$ cat src/rtl/clkseq_pkg.sv
// Shared types and constants for the clock-lock sequencer.
package clkseq_pkg;

  localparam int CLKSEQ_LOSS_W = 8;

  typedef enum logic [2:0] {
    ST_RESET     = 3'd0,
    ST_WAIT_LOCK = 3'd1,
    ST_STABLE    = 3'd2,
    ST_READY     = 3'd3,
    ST_FAIL      = 3'd4
  } clkseq_state_t;

  function automatic int unsigned clkseq_max3(input int unsigned a,
                                              input int unsigned b,
                                              input int unsigned c);
    int unsigned m;
    m = (a > b) ? a : b;
    return (m > c) ? m : c;
  endfunction

endpackage

$ cat src/rtl/clkseq_sync.sv
// Two-flop synchronizer for the asynchronous PLL lock indication, resets to 0.
module clkseq_sync (
  input  logic clk,
  input  logic rst,
  input  logic d,
  output logic q
);

  (* ASYNC_REG = "TRUE" *) logic meta_r;
  (* ASYNC_REG = "TRUE" *) logic sync_r;

  // Metastability settling chain
  always_ff @(posedge clk) begin
    if (rst) begin
      meta_r <= 1'b0;
      sync_r <= 1'b0;
    end else begin
      meta_r <= d;
      sync_r <= meta_r;
    end
  end

  assign q = sync_r;

endmodule

$ cat src/rtl/clock_lock_sequencer.sv
// PLL reset / lock qualification sequencer in the aclk domain.
// Optional feature macro: CLKSEQ_LOSS_COUNT_EN (lock-loss counter; tied to 0 when undefined).
module clock_lock_sequencer
  import clkseq_pkg::*;
#(
  parameter int unsigned RST_CYCLES    = 16,
  parameter int unsigned LOCK_TIMEOUT  = 65536,
  parameter int unsigned STABLE_CYCLES = 1024,
  parameter int unsigned MAX_RETRIES   = 7
) (
  input  logic                     aclk_i,
  input  logic                     rst_i,
  input  logic                     locked_i,
  input  logic                     restart_i,
  output logic                     pll_rst_o,
  output logic                     ready_o,
  output logic                     fail_o,
  output logic [2:0]               state_o,
  output logic [CLKSEQ_LOSS_W-1:0] loss_count_o
);

  localparam int unsigned CNT_MAX = clkseq_max3(RST_CYCLES, LOCK_TIMEOUT, STABLE_CYCLES);
  localparam int          CNT_W   = (CNT_MAX > 1) ? $clog2(CNT_MAX) : 1;

  localparam logic [CNT_W-1:0] RST_LAST    = CNT_W'(RST_CYCLES - 1);
  localparam logic [CNT_W-1:0] LOCK_LAST   = CNT_W'(LOCK_TIMEOUT - 1);
  localparam logic [CNT_W-1:0] STABLE_LAST = CNT_W'(STABLE_CYCLES - 1);
  localparam logic [7:0]       RETRY_LAST  = 8'(MAX_RETRIES - 1);

  clkseq_state_t    state_r, state_nxt_s;
  logic [CNT_W-1:0] cnt_r;
  logic [7:0]       retry_cnt_r;
  logic             locked_s;
  logic             enter_s;
  logic             retry_inc_s;
  logic             retry_clr_s;

  clkseq_sync u_sync (
    .clk (aclk_i),
    .rst (rst_i),
    .d   (locked_i),
    .q   (locked_s)
  );

  // Next-state decode; enter_s marks any state entry so the shared counter restarts
  always_comb begin
    state_nxt_s = state_r;
    enter_s     = 1'b0;
    retry_inc_s = 1'b0;
    retry_clr_s = 1'b0;
    if (restart_i) begin
      state_nxt_s = ST_RESET;
      enter_s     = 1'b1;
      retry_clr_s = 1'b1;
    end else begin
      case (state_r)
        ST_RESET: begin
          if (cnt_r == RST_LAST) begin
            state_nxt_s = ST_WAIT_LOCK;
            enter_s     = 1'b1;
          end else begin
            state_nxt_s = ST_RESET;
          end
        end
        ST_WAIT_LOCK: begin
          if (locked_s) begin
            state_nxt_s = ST_STABLE;
            enter_s     = 1'b1;
          end else if (cnt_r == LOCK_LAST) begin
            enter_s = 1'b1;
            if (retry_cnt_r == RETRY_LAST) begin
              state_nxt_s = ST_FAIL;
            end else begin
              state_nxt_s = ST_RESET;
              retry_inc_s = 1'b1;
            end
          end else begin
            state_nxt_s = ST_WAIT_LOCK;
          end
        end
        ST_STABLE: begin
          // Chatter during qualification is neither a retry nor a loss
          if (!locked_s) begin
            state_nxt_s = ST_RESET;
            enter_s     = 1'b1;
          end else if (cnt_r == STABLE_LAST) begin
            state_nxt_s = ST_READY;
            enter_s     = 1'b1;
            retry_clr_s = 1'b1;
          end else begin
            state_nxt_s = ST_STABLE;
          end
        end
        ST_READY: begin
          if (!locked_s) begin
            state_nxt_s = ST_RESET;
            enter_s     = 1'b1;
          end else begin
            state_nxt_s = ST_READY;
          end
        end
        ST_FAIL: begin
          state_nxt_s = ST_FAIL;
        end
        default: begin
          state_nxt_s = ST_RESET;
          enter_s     = 1'b1;
        end
      endcase
    end
  end

  // State, shared counter and retry counter registers
  always_ff @(posedge aclk_i) begin
    if (rst_i) begin
      state_r     <= ST_RESET;
      cnt_r       <= {CNT_W{1'b0}};
      retry_cnt_r <= 8'd0;
    end else begin
      state_r <= state_nxt_s;
      if (enter_s) begin
        cnt_r <= {CNT_W{1'b0}};
      end else begin
        cnt_r <= cnt_r + CNT_W'(1);
      end
      if (retry_clr_s) begin
        retry_cnt_r <= 8'd0;
      end else if (retry_inc_s) begin
        retry_cnt_r <= retry_cnt_r + 8'd1;
      end else begin
        retry_cnt_r <= retry_cnt_r;
      end
    end
  end

`ifdef CLKSEQ_LOSS_COUNT_EN
  logic [CLKSEQ_LOSS_W-1:0] loss_count_r;
  logic                     loss_inc_s;

  assign loss_inc_s = (state_r == ST_READY) && !locked_s && !restart_i;

  // Saturating count of lock losses seen while READY
  always_ff @(posedge aclk_i) begin
    if (rst_i) begin
      loss_count_r <= {CLKSEQ_LOSS_W{1'b0}};
    end else if (loss_inc_s && (loss_count_r != {CLKSEQ_LOSS_W{1'b1}})) begin
      loss_count_r <= loss_count_r + CLKSEQ_LOSS_W'(1);
    end else begin
      loss_count_r <= loss_count_r;
    end
  end

  assign loss_count_o = loss_count_r;
`else
  assign loss_count_o = {CLKSEQ_LOSS_W{1'b0}};
`endif

  // Outputs decode only the state register, so they are glitch-free
  assign pll_rst_o = (state_r == ST_RESET) || (state_r == ST_FAIL);
  assign ready_o   = (state_r == ST_READY);
  assign fail_o    = (state_r == ST_FAIL);
  assign state_o   = state_r;

endmodule

$ cat config.mk
export PLATFORM = ihp-sg13g2
export DESIGN_NAME = clock_lock_sequencer
export DESIGN_NICKNAME = d
export VERILOG_FILES = /design/src/rtl/clkseq_pkg.sv /design/src/rtl/clkseq_sync.sv /design/src/rtl/clock_lock_sequencer.sv
export SDC_FILE = /design/constraint.sdc
export NUM_CORES = 1
export LEC_CHECK = 0
export ABC_AREA = 1
export BUFFER_PORTS_ARGS = -buffer_cell sg13g2_buf_1
export CAP_MARGIN = 20
export CORE_MARGIN = 20
export CORE_UTILIZATION = 35
export DETAILED_ROUTE_END_ITERATION = 6
export SLEW_MARGIN = 20
export SYNTH_ARGS = -nofsm -noshare
export SYNTH_HDL_FRONTEND = slang
export SYNTH_HIERARCHICAL = 1
export SYNTH_SLANG_ARGS = --single-unit
$ cat constraint.sdc
create_clock -name aclk_i -period 5.46 [get_ports aclk_i]
set_clock_uncertainty 0.15 [all_clocks]
set_input_delay 0 -clock aclk_i [delete_from_list [all_inputs] [get_ports aclk_i]]
set_output_delay 0 -clock aclk_i [all_outputs]
set_load 0.05 [all_outputs]
==> results.md, run 1 <==
* Rows at 23
* P_leak at 288 nW
* Fin crit period at 2.01 ns
* H-Tree Depth at 3
* FF+latch count, synth at 29
* Global placer's final weighted congestion at 0.488
* Die Wd at 131 microns
* Worst setup margin at 3.45 ns
* Overall routing resource usage at 0.0381
* Cells on worst reg2reg path at 8
* R2R Path Start: cnt_r[0]
* Post-Syn Area at 2880 sq um
* DRT antenna net count at 0
* Peak supply drop at 524 uV
* Cell Chain, Critical Path: nand3_1 > nor3_2 > nand4_1 > nor3_2 > nand4_1 > nor4_2 > nand2_1 > a21oi_1
* CTS tree: built
* Layout Nets at 253
* First-pass GRT wire length at 7.14 mm
* Least-Margin Pin Slew at 0.347 ns
* RSZ-0062 raised after global routing: no
* Crit start category: register
* Hold WS at 0.102 ns
* Worst-path fanout max at 7
* CP startpoint: cnt_r[0]
* Synth area leader: dfrbpq_1
* Num CTS Buffers at 9
* Residual overflow from global routing at 0
* Port bufs at 9
* Core Area at 7850 sq um
* Count of different cell masters after synthesis at 23
* HP Class: register to register
* Vias in the first global route at 1286
* Drt wl/cell at 16.8 microns
* Share of cells above drive strength 1 at 0.0840
* Critical path arrival at 1.95 ns
* Clock slew at reported path FFs at 0.04 ns
* Initial Util at 0.368
* Area Growth Syn to Fin at 16.4%
* Mean Syn Cell Area at 14.6 sq um
* Vias per cell at 5.04
* Outcome: finished, final reports clean
* Critical path's largest stage delay at 0.33 ns
* Metal3 wire length at 1.77 mm
* Hpwl dp at 3.30 mm
* Fin util at 0.428
* Design Power at 0.418 mW
* Final WL at 4.20 mm
* Critical Path Sink: retry_cnt_r[5]
* I/O Pins at 18
* Buf+Inv Stages, Crit Path at 0
* Delay-heaviest family, CP: simple AND/OR/NAND/NOR gates
* # diodes at 0
* Post-route setup TNS at 0 ns
* Fin. Hold Viols at 0
* DRC at 0
* DRT Metal2 WL at 2.34 mm
* Die Y at 131 microns
* Post-synth top area share at 0.492
* N_taps at 0
* Worst setup path class: register to register
* Setup Slack @ Placement at 3.44 ns
* Initial antenna violation count at 0
* Crit share post-route at 0.367
* Root buffer cell: buf_4
* Cts repair resizes at 0
* Largest net degree at the start of global routing at 9
* Vias at 1261
* Achievable Freq at 499 MHz
* Filler instances at 508
* Die Area at 17100 sq um
* Max cap viols at 0
* Worst slew margin at 0.862
* CTS sink cnt at 29
* Top post-synthesis cells by area: dfrbpq_1 (49%), nand2_1 (7.0%), nor2b_1 (5.7%)
* Synth Instances at 198
* Sequential fraction of the synthesis area at 0.492
* Worst Setup End Kind: register
* Final setup violation count at 0
* Number of hold buffers added after cts at 4
* Slowest cell on crit path: nor4_2
* Worst endpoint required time at 5.41 ns
* Fin. max-slew vios at 0
* Setup bufs post-CTS at 0
* Metal4 routed WL at 92 microns
* Yosys warnings at 4
* First-iteration detailed-routing DRC count at 30
* Skew-Pair Late Insertion Delay at 0.22 ns
* Max-fanout violation count at 0
* CTS max path bufs at 2
* Reg2reg setup slack at 3.45 ns
* PD cells at 124 nW/um^2
* Cell count along the critical path at 8
* Worst r2r dst: retry_cnt_r[5]
* Pre-Repair DR Iteration Count at 4
==> worst register-to-register path: stages (launching register included) <==
cell	delay, ns
dfrbpq_1	0.22
nand3_1	0.14
nor3_2	0.17
nand4_1	0.20
nor3_2	0.18
nand4_1	0.26
nor4_2	0.33
nand2_1	0.14
a21oi_1	0.10
==> where the power goes <==
group,switching [mW],total [mW],internal (mW)
Clock,0.0509,0.113,0.0617
Sequential,0.000661,0.289,0.289
Combinational,0.0116,0.0156,0.00396
Total,0.0632,0.418,0.354
==> sequential cells by signal (all words and copies together) (netlist names) <==
signal         flops
cnt_r             16
retry_cnt_r        8
state_o            3
u_sync/meta_r      1
u_sync/q           1
==> stage by stage <==
step	instance area (sq um)	cells
2_1_floorplan	3130	232
6_report	3360	250
3_5_place_dp	3140	234
4_1_cts	3360	250
3_3_place_gp	3140	234
5_1_grt	3360	250
==> worst min-delay path by stage <==
| stage | start | to | slack [ns] | depth (start not counted) |
|---|---|---|---|---|
| 2_1_floorplan | rst_i | u_sync/meta_r | -0.1 | 1 |
| 3_3_place_gp | locked_i | u_sync/meta_r | -0.005 | 3 |
| 3_5_place_dp | locked_i | u_sync/meta_r | -0.003 | 3 |
| 4_1_cts | u_sync/meta_r | u_sync/q | 0.10 | 2 |
| 5_1_grt | u_sync/meta_r | u_sync/q | 0.11 | 2 |
| 6_report | u_sync/meta_r | u_sync/q | 0.10 | 2 |
==> kinds of logic (layout without fill, tap and decap cells) <==
family	count (synthesis)	in the layout	share of synthesized area
DFF	29	29	0.492
AOI/OAI and AO/OA	13	13	0.0409
xor gates and xnor gates	10	10	0.0503
buffers and inverters	39	57	0.0811
and+or+nand+nor	104	104	0.328
other	3	37	0.00755
==> metal layers <==
metal,share of wire,up-vias,global-route usage
Metal3,0.42,18,0.0581
Metal4,0.022,0,0
Metal2,0.56,530,0.0998
Metal1,-,713,-
Metal5,0,-,0
==> Yosys cell counts <==
cell type and instances:
a21oi_1 13, and3_1 2, buf_1 8, buf_2 1, dfrbpq_1 29, inv_1 28, inv_2 2, nand2_1 28
nand2_2 1, nand2b_1 3, nand3_1 4, nand4_1 8, nor2_1 19, nor2_2 3, nor2b_1 18, nor3_1 7
nor3_2 5, nor4_1 5, nor4_2 1, tiehi 2, tielo 1, xnor2_1 7, xor2_1 3
==> cells in the final DEF (no fill, tap or decap) <==
cell and instances:
a21oi_1 13, and3_1 2, buf_1 11, buf_4 9, dfrbpq_1 29, dlygate4sd3_1 4, inv_1 31, inv_2 2
nand2_1 28, nand2_2 1, nand2b_1 3, nand3_1 4, nand4_1 8, nor2_1 19, nor2_2 3, nor2b_1 18
nor3_1 7, nor3_2 5, nor4_1 5, nor4_2 1, tiehi 29, tielo 8, xnor2_1 7, xor2_1 3
==> final cells by class <==
class                      count  area [sq um]  share of cell area
clock buffer                   9           131              0.0389
clock inverter                 3          16.3             0.00486
inverter                      30           167              0.0497
multi-input combinational    127          1210               0.360
sequential                    29          1420               0.423
tie                           37           269              0.0800
timing repair buffer          15           145              0.0432
(Power assumes the default switching activity.)
==> run 2: changes to the inputs <==
clock period = 2 ns   (was 5.46 ns; I/O delays follow)
==> results.md, run 2 (synthesis results as in run 1) <==
* NetSw at 0.171 mW
* Residual overflow from global routing at 0
* Share of cells above drive strength 1 at 0.0974
* Die Wd at 131 microns
* CTS sink cnt at 29
* Final setup violation count at 0
* Vias in the first global route at 1362
* Num CTS Buffers at 9
* Global placer's final weighted congestion at 0.488
* Vias at 1331
* CTS max path bufs at 2
* Critical Path Sink: retry_cnt_r[5]
* Least-Margin Pin Slew at 0.232 ns
* Fin. Hold Viols at 0
* Max-fanout violation count at 0
* Sw Ratio at 0.150
* Initial Util at 0.368
* Worst setup path class: register to register
* Design Power at 1.14 mW
* PD cells at 326 nW/um^2
* Worst hold path startpoint: u_sync/meta_r
* Die Area at 17100 sq um
* Area Growth Syn to Fin at 21.4%
* Combinational power share at 0.040
* Internal at 0.969 mW
* # diodes at 0
* Reg power frac at 0.692
* Largest net degree at the start of global routing at 9
* Overall routing resource usage at 0.0396
* Worst slew margin at 0.907
* N_taps at 0
* Drt wl/cell at 17.0 microns
* Largest register FFs at 16
* DRC at 0
* Worst endpoint required time at 1.95 ns
* Final WL at 4.54 mm
* Outcome: finished, final reports clean
* HP Class: register to register
* Fin crit period at 1.91 ns
* Fin. max-slew vios at 0
* Root buffer cell: buf_4
* Post-Place Cell Area at 3180 sq um
* P_leak at 280 nW
* Hpwl dp at 3.47 mm
* Critical path arrival at 1.86 ns
* Skew-Pair Late Insertion Delay at 0.22 ns
* CP startpoint: cnt_r[0]
* Top reg by flops: cnt_r
* Clk pwr share at 0.267
* Die Y at 131 microns
* Vias per cell at 4.99
* DRT antenna net count at 0
* Commonest non-fill, non-tap cells in the layout: inv_1 (31), dfrbpq_1 (29), tiehi (29)
* Rows at 23
* Crit start category: register
* Port bufs at 9
* Fin util at 0.446
* First-iteration detailed-routing DRC count at 29
* Clock slew at reported path FFs at 0.04 ns
* Worst Setup End Kind: register
* Pre-Repair DR Iteration Count at 4
* Peak supply drop at 2030 uV
* Cells on worst reg2reg path at 11
* Design Area, Final at 3500 sq um
* Core Area at 7850 sq um
* H-Tree Depth at 3
* First-pass GRT wire length at 7.54 mm
* Reg2reg setup slack at 0.09 ns
* Metal4 routed WL at 92 microns
* Layout Nets at 270
* CTS tree: built
* Worst-path fanout max at 7
* Crit share post-route at 0.957
* Metal3 wire length at 1.91 mm
* Achievable Freq at 522 MHz
* Max cap viols at 0
* Worst r2r dst: retry_cnt_r[5]
* DRT Metal2 WL at 2.54 mm
* I/O Pins at 18
* Initial antenna violation count at 0
* R2R Path Start: cnt_r[0]
* Most common cell after layout, fill and taps aside: inv_1
==> run 2: cell types whose count changed in the layout (fill, tap and decap cells not counted) <==
cell / previous run / this run
buf_1: 11 / 25
buf_2: 0 / 2
buf_4: 9 / 10
nand2_1: 28 / 27
nand2_2: 1 / 2
nor3_1: 7 / 6
nor3_2: 5 / 6
==> run 2: power groups by stage <==
| stage | clock network [mW] | registers (mW) | logic [mW] |
|---|---|---|---|
| 2_1_floorplan | 0 | 0.797 | 0.0346 |
| 5_1_grt | 0.341 | 0.789 | 0.0510 |
| 3_5_place_dp | 0 | 0.798 | 0.0372 |
| 3_3_place_gp | 0 | 0.798 | 0.0372 |
| 4_1_cts | 0.317 | 0.789 | 0.0419 |
| 6_report | 0.305 | 0.790 | 0.0457 |
==> run 2: how the worst min path moves through the flow <==
stage                          endpoint  slack, ns  cells past startpoint
final                          u_sync/q       0.10                      2
after detailed placement  u_sync/meta_r    -0.0008                      3
after CTS                      u_sync/q       0.10                      2
after global routing           u_sync/q       0.11                      2
after global placement    u_sync/meta_r     -0.006                      3
after floorplan           u_sync/meta_r       -0.1                      1
==> run 2: timing repair <==
action	4_1_cts	5_1_grt
resized for setup	0	4
setup buffers	0	13
hold buffers	4	0
endpoints found under the setup margin	0	20
endpoints found under the hold margin	9	0
==> run 2: layout make-up <==
type	count	area [sq um]
Fill cell	497	4340
Sequential cell	29	1420
Multi-Input combinational cell	127	1220
Timing Repair Buffer	32	279
Tie cell	37	269
Inverter	30	167
Clock buffer	9	131
Clock inverter	3	16.3
==> run 2: per-stage QoR <==
stage / std cells / setup TNS (ns) / hold WS, ns / setup WS, ns
6_report: 267 / 0 / 0.103 / 0.0854
3_5_place_dp: 238 / 0 / -0.000774 / 0.0885
3_3_place_gp: 238 / 0 / -0.00566 / 0.153
2_1_floorplan: 232 / 0 / -0.0966 / 0.287
4_1_cts: 254 / 0 / 0.105 / 0.0718
5_1_grt: 267 / -0.166 / 0.114 / -0.0411
==> run 2: worst max-delay path: stages (launching register included) <==
cell	delay, ns
dfrbpq_1	0.22
nand3_1	0.15
nor3_2	0.16
nand4_1	0.21
nor3_2	0.13
nand4_1	0.13
buf_2	0.11
buf_1	0.08
nor4_2	0.08
buf_1	0.18
nand2_1	0.10
a21oi_1	0.08
==> run 2: metal layers <==
metal	global-route usage	vias up	part of all wire
Metal5	0	-	0
Metal4	0	0	0.020
Metal3	0.0587	13	0.42
Metal2	0.106	572	0.56
Metal1	-	746	-
==> run 3: changes to the inputs <==
ABC_AREA = 0   (was 1)
==> results.md, run 3 <==
* Outcome: finished, final reports clean
* Cells on worst reg2reg path at 6
* Critical path arrival at 1.66 ns
* Fin util at 0.420
* Top FF cell, synth: dfrbpq_1
* Crit share post-route at 0.852
* Port bufs at 9
* Worst hold path startpoint: u_sync/meta_r
* Vias at 1228
* Mean Syn Cell Area at 16.6 sq um
* Worst setup path class: register to register
* Top-count cell post-synth: dfrbpq_1
* Worst r2r dst: retry_cnt_r[6]
* Max-fanout violation count at 0
* Global placer's final weighted congestion at 0.491
* Commonest non-fill, non-tap cells in the layout: dfrbpq_1 (29), tiehi (29), nor2_1 (23)
* Worst-path fanout max at 6
* Slowest cell on crit path: or4_1
* Post-Syn Area at 2860 sq um
* Cts repair resizes at 0
* Initial antenna violation count at 0
* Achievable Freq at 587 MHz
* Root buffer cell: buf_4
* Initial Util at 0.365
* Final WL at 4.39 mm
* Yosys warnings at 4
* Hold WS at 0.111 ns
* Area Growth Syn to Fin at 14.9%
* Rows at 23
* Count of different cell masters after synthesis at 27
* Skew-Pair Late Insertion Delay at 0.22 ns
* P_leak at 291 nW
* Post-route setup TNS at 0 ns
* CTS sink cnt at 29
* Die Wd at 130 microns
* Post-synth top area share at 0.496
* Drt wl/cell at 19.6 microns
* Fin. max-slew vios at 0
* Hpwl dp at 3.31 mm
* HP Class: register to register
* Core Area at 7850 sq um
* Fin cells at 224
* Layout Nets at 227
* Worst Setup End Kind: register
* # diodes at 0
* Max cap viols at 0
* Cell Chain, Critical Path: nand4_1 > or4_1 > buf_1 > nor4_1 > xor2_1 > and2_1
* N_taps at 0
* Sequential fraction of the synthesis area at 0.496
* Pre-Repair DR Iteration Count at 6
* Setup bufs post-CTS at 0
* Share of cells above drive strength 1 at 0.0446
* Residual overflow from global routing at 0
* Synth area leader: dfrbpq_1
* Crit start category: register
* Hold path cells at 1
* DRT antenna net count at 0
* Vias per cell at 5.48
* FF+latch count, synth at 29
* Reg2reg setup slack at 0.30 ns
* Least-Margin Pin Slew at 0.320 ns
* Worst endpoint required time at 1.95 ns
* RSZ-0062 raised after global routing: no
* Commonest cells post-synth: dfrbpq_1 (29), nor2_1 (23), xnor2_1 (12), nand2_1 (11), xor2_1 (11)
* Synth Instances at 173
* I/O Pins at 18
* Critical path's largest stage delay at 0.34 ns
* Num CTS Buffers at 9
* Clock slew at reported path FFs at 0.04 ns
* Peak supply drop at 2600 uV
* Worst setup margin at 0.295 ns
* Largest net degree at the start of global routing at 9
* Die Y at 130 microns
* Placed Cells incl. Taps at 208
* Hold EP: u_sync/q
* First-iteration detailed-routing DRC count at 32
* DRC at 0
* Fin crit period at 1.70 ns
* CTS tree: built
* Filler instances at 501
* Number of hold buffers added after cts at 4
* Worst slew margin at 0.872
* Fin. Hold Viols at 0
* Largest register FFs at 16
* Overall routing resource usage at 0.0386
* Setup Slack @ Placement at 0.334 ns
* H-Tree Depth at 3
* Top reg by flops: cnt_r
* Final setup violation count at 0
* First-pass GRT wire length at 7.27 mm
* PD cells at 346 nW/um^2
* R2R Path Start: cnt_r[0]
* Die Area at 17000 sq um
* Top post-synthesis cells by area: dfrbpq_1 (50%), xnor2_1 (6.1%), nor2_1 (5.8%)
* CTS max path bufs at 2
* Vias in the first global route at 1274
-- run 3: cell families (layout without fill, tap and decap cells) --
| family | count (synthesis) | after routing | synth area share |
|---|---|---|---|
| AOI/OAI and AO/OA | 9 | 9 | 0.0310 |
| xor gates and xnor gates | 23 | 23 | 0.117 |
| buffers and inverters | 19 | 36 | 0.0570 |
| DFF | 29 | 29 | 0.496 |
| other | 3 | 37 | 0.00760 |
| and+or+nand+nor | 90 | 90 | 0.292 |
-- run 3: cell type report --
type                    count  area (sq um)  share of cell area
clock inverters             3          16.3             0.00496
tie cells                  37           269              0.0815
multi-input cells         122          1260               0.382
flip-flops and latches     29          1420               0.431
repair buffers             17           160              0.0485
clock buffers               9           131              0.0397
inverters                   7          38.1              0.0116
-- run 3: routing by layer --
metal | global-route usage | share of wire | vias to the layer above | routed length (microns)
Metal5 | 0 | 0 | - | 0
Metal1 | - | - | 665 | -
Metal4 | 0 | 0.0096 | 0 | 42
Metal3 | 0.0634 | 0.46 | 18 | 2040
Metal2 | 0.0951 | 0.53 | 545 | 2310
-- run 3: how the worst max path moves through the flow --
stage / from / end / slack (ns)
2_1_floorplan: state_o[0] / retry_cnt_r[6] / 0.62
3_3_place_gp: cnt_r[0] / retry_cnt_r[7] / 0.40
3_5_place_dp: cnt_r[0] / retry_cnt_r[6] / 0.33
4_1_cts: cnt_r[0] / retry_cnt_r[6] / 0.32
5_1_grt: cnt_r[0] / cnt_r[7] / 0.18
6_report: cnt_r[0] / retry_cnt_r[6] / 0.30
-- run 3: critical path, delay by kind of cell, from the launching register on --
kind	cells	cell delay [ns]
DFF	1	0.23
buffers and inverters	1	0.15
xor gates and xnor gates	1	0.14
and+or+nand+nor	4	0.92
-- run 3: per-stage QoR --
step           total power [mW]  area (sq um)
2_1_floorplan             0.833          3110
3_3_place_gp              0.832          3080
3_5_place_dp              0.832          3080
4_1_cts                    1.14          3290
5_1_grt                    1.18          3290
6_report                   1.14          3290
-- run 3: power by group --
part	total, mW	switching, mW	internal, mW
Clock	0.309	0.141	0.169
Sequential	0.790	0.00223	0.788
Combinational	0.0403	0.0305	0.00978
Total	1.14	0.173	0.966
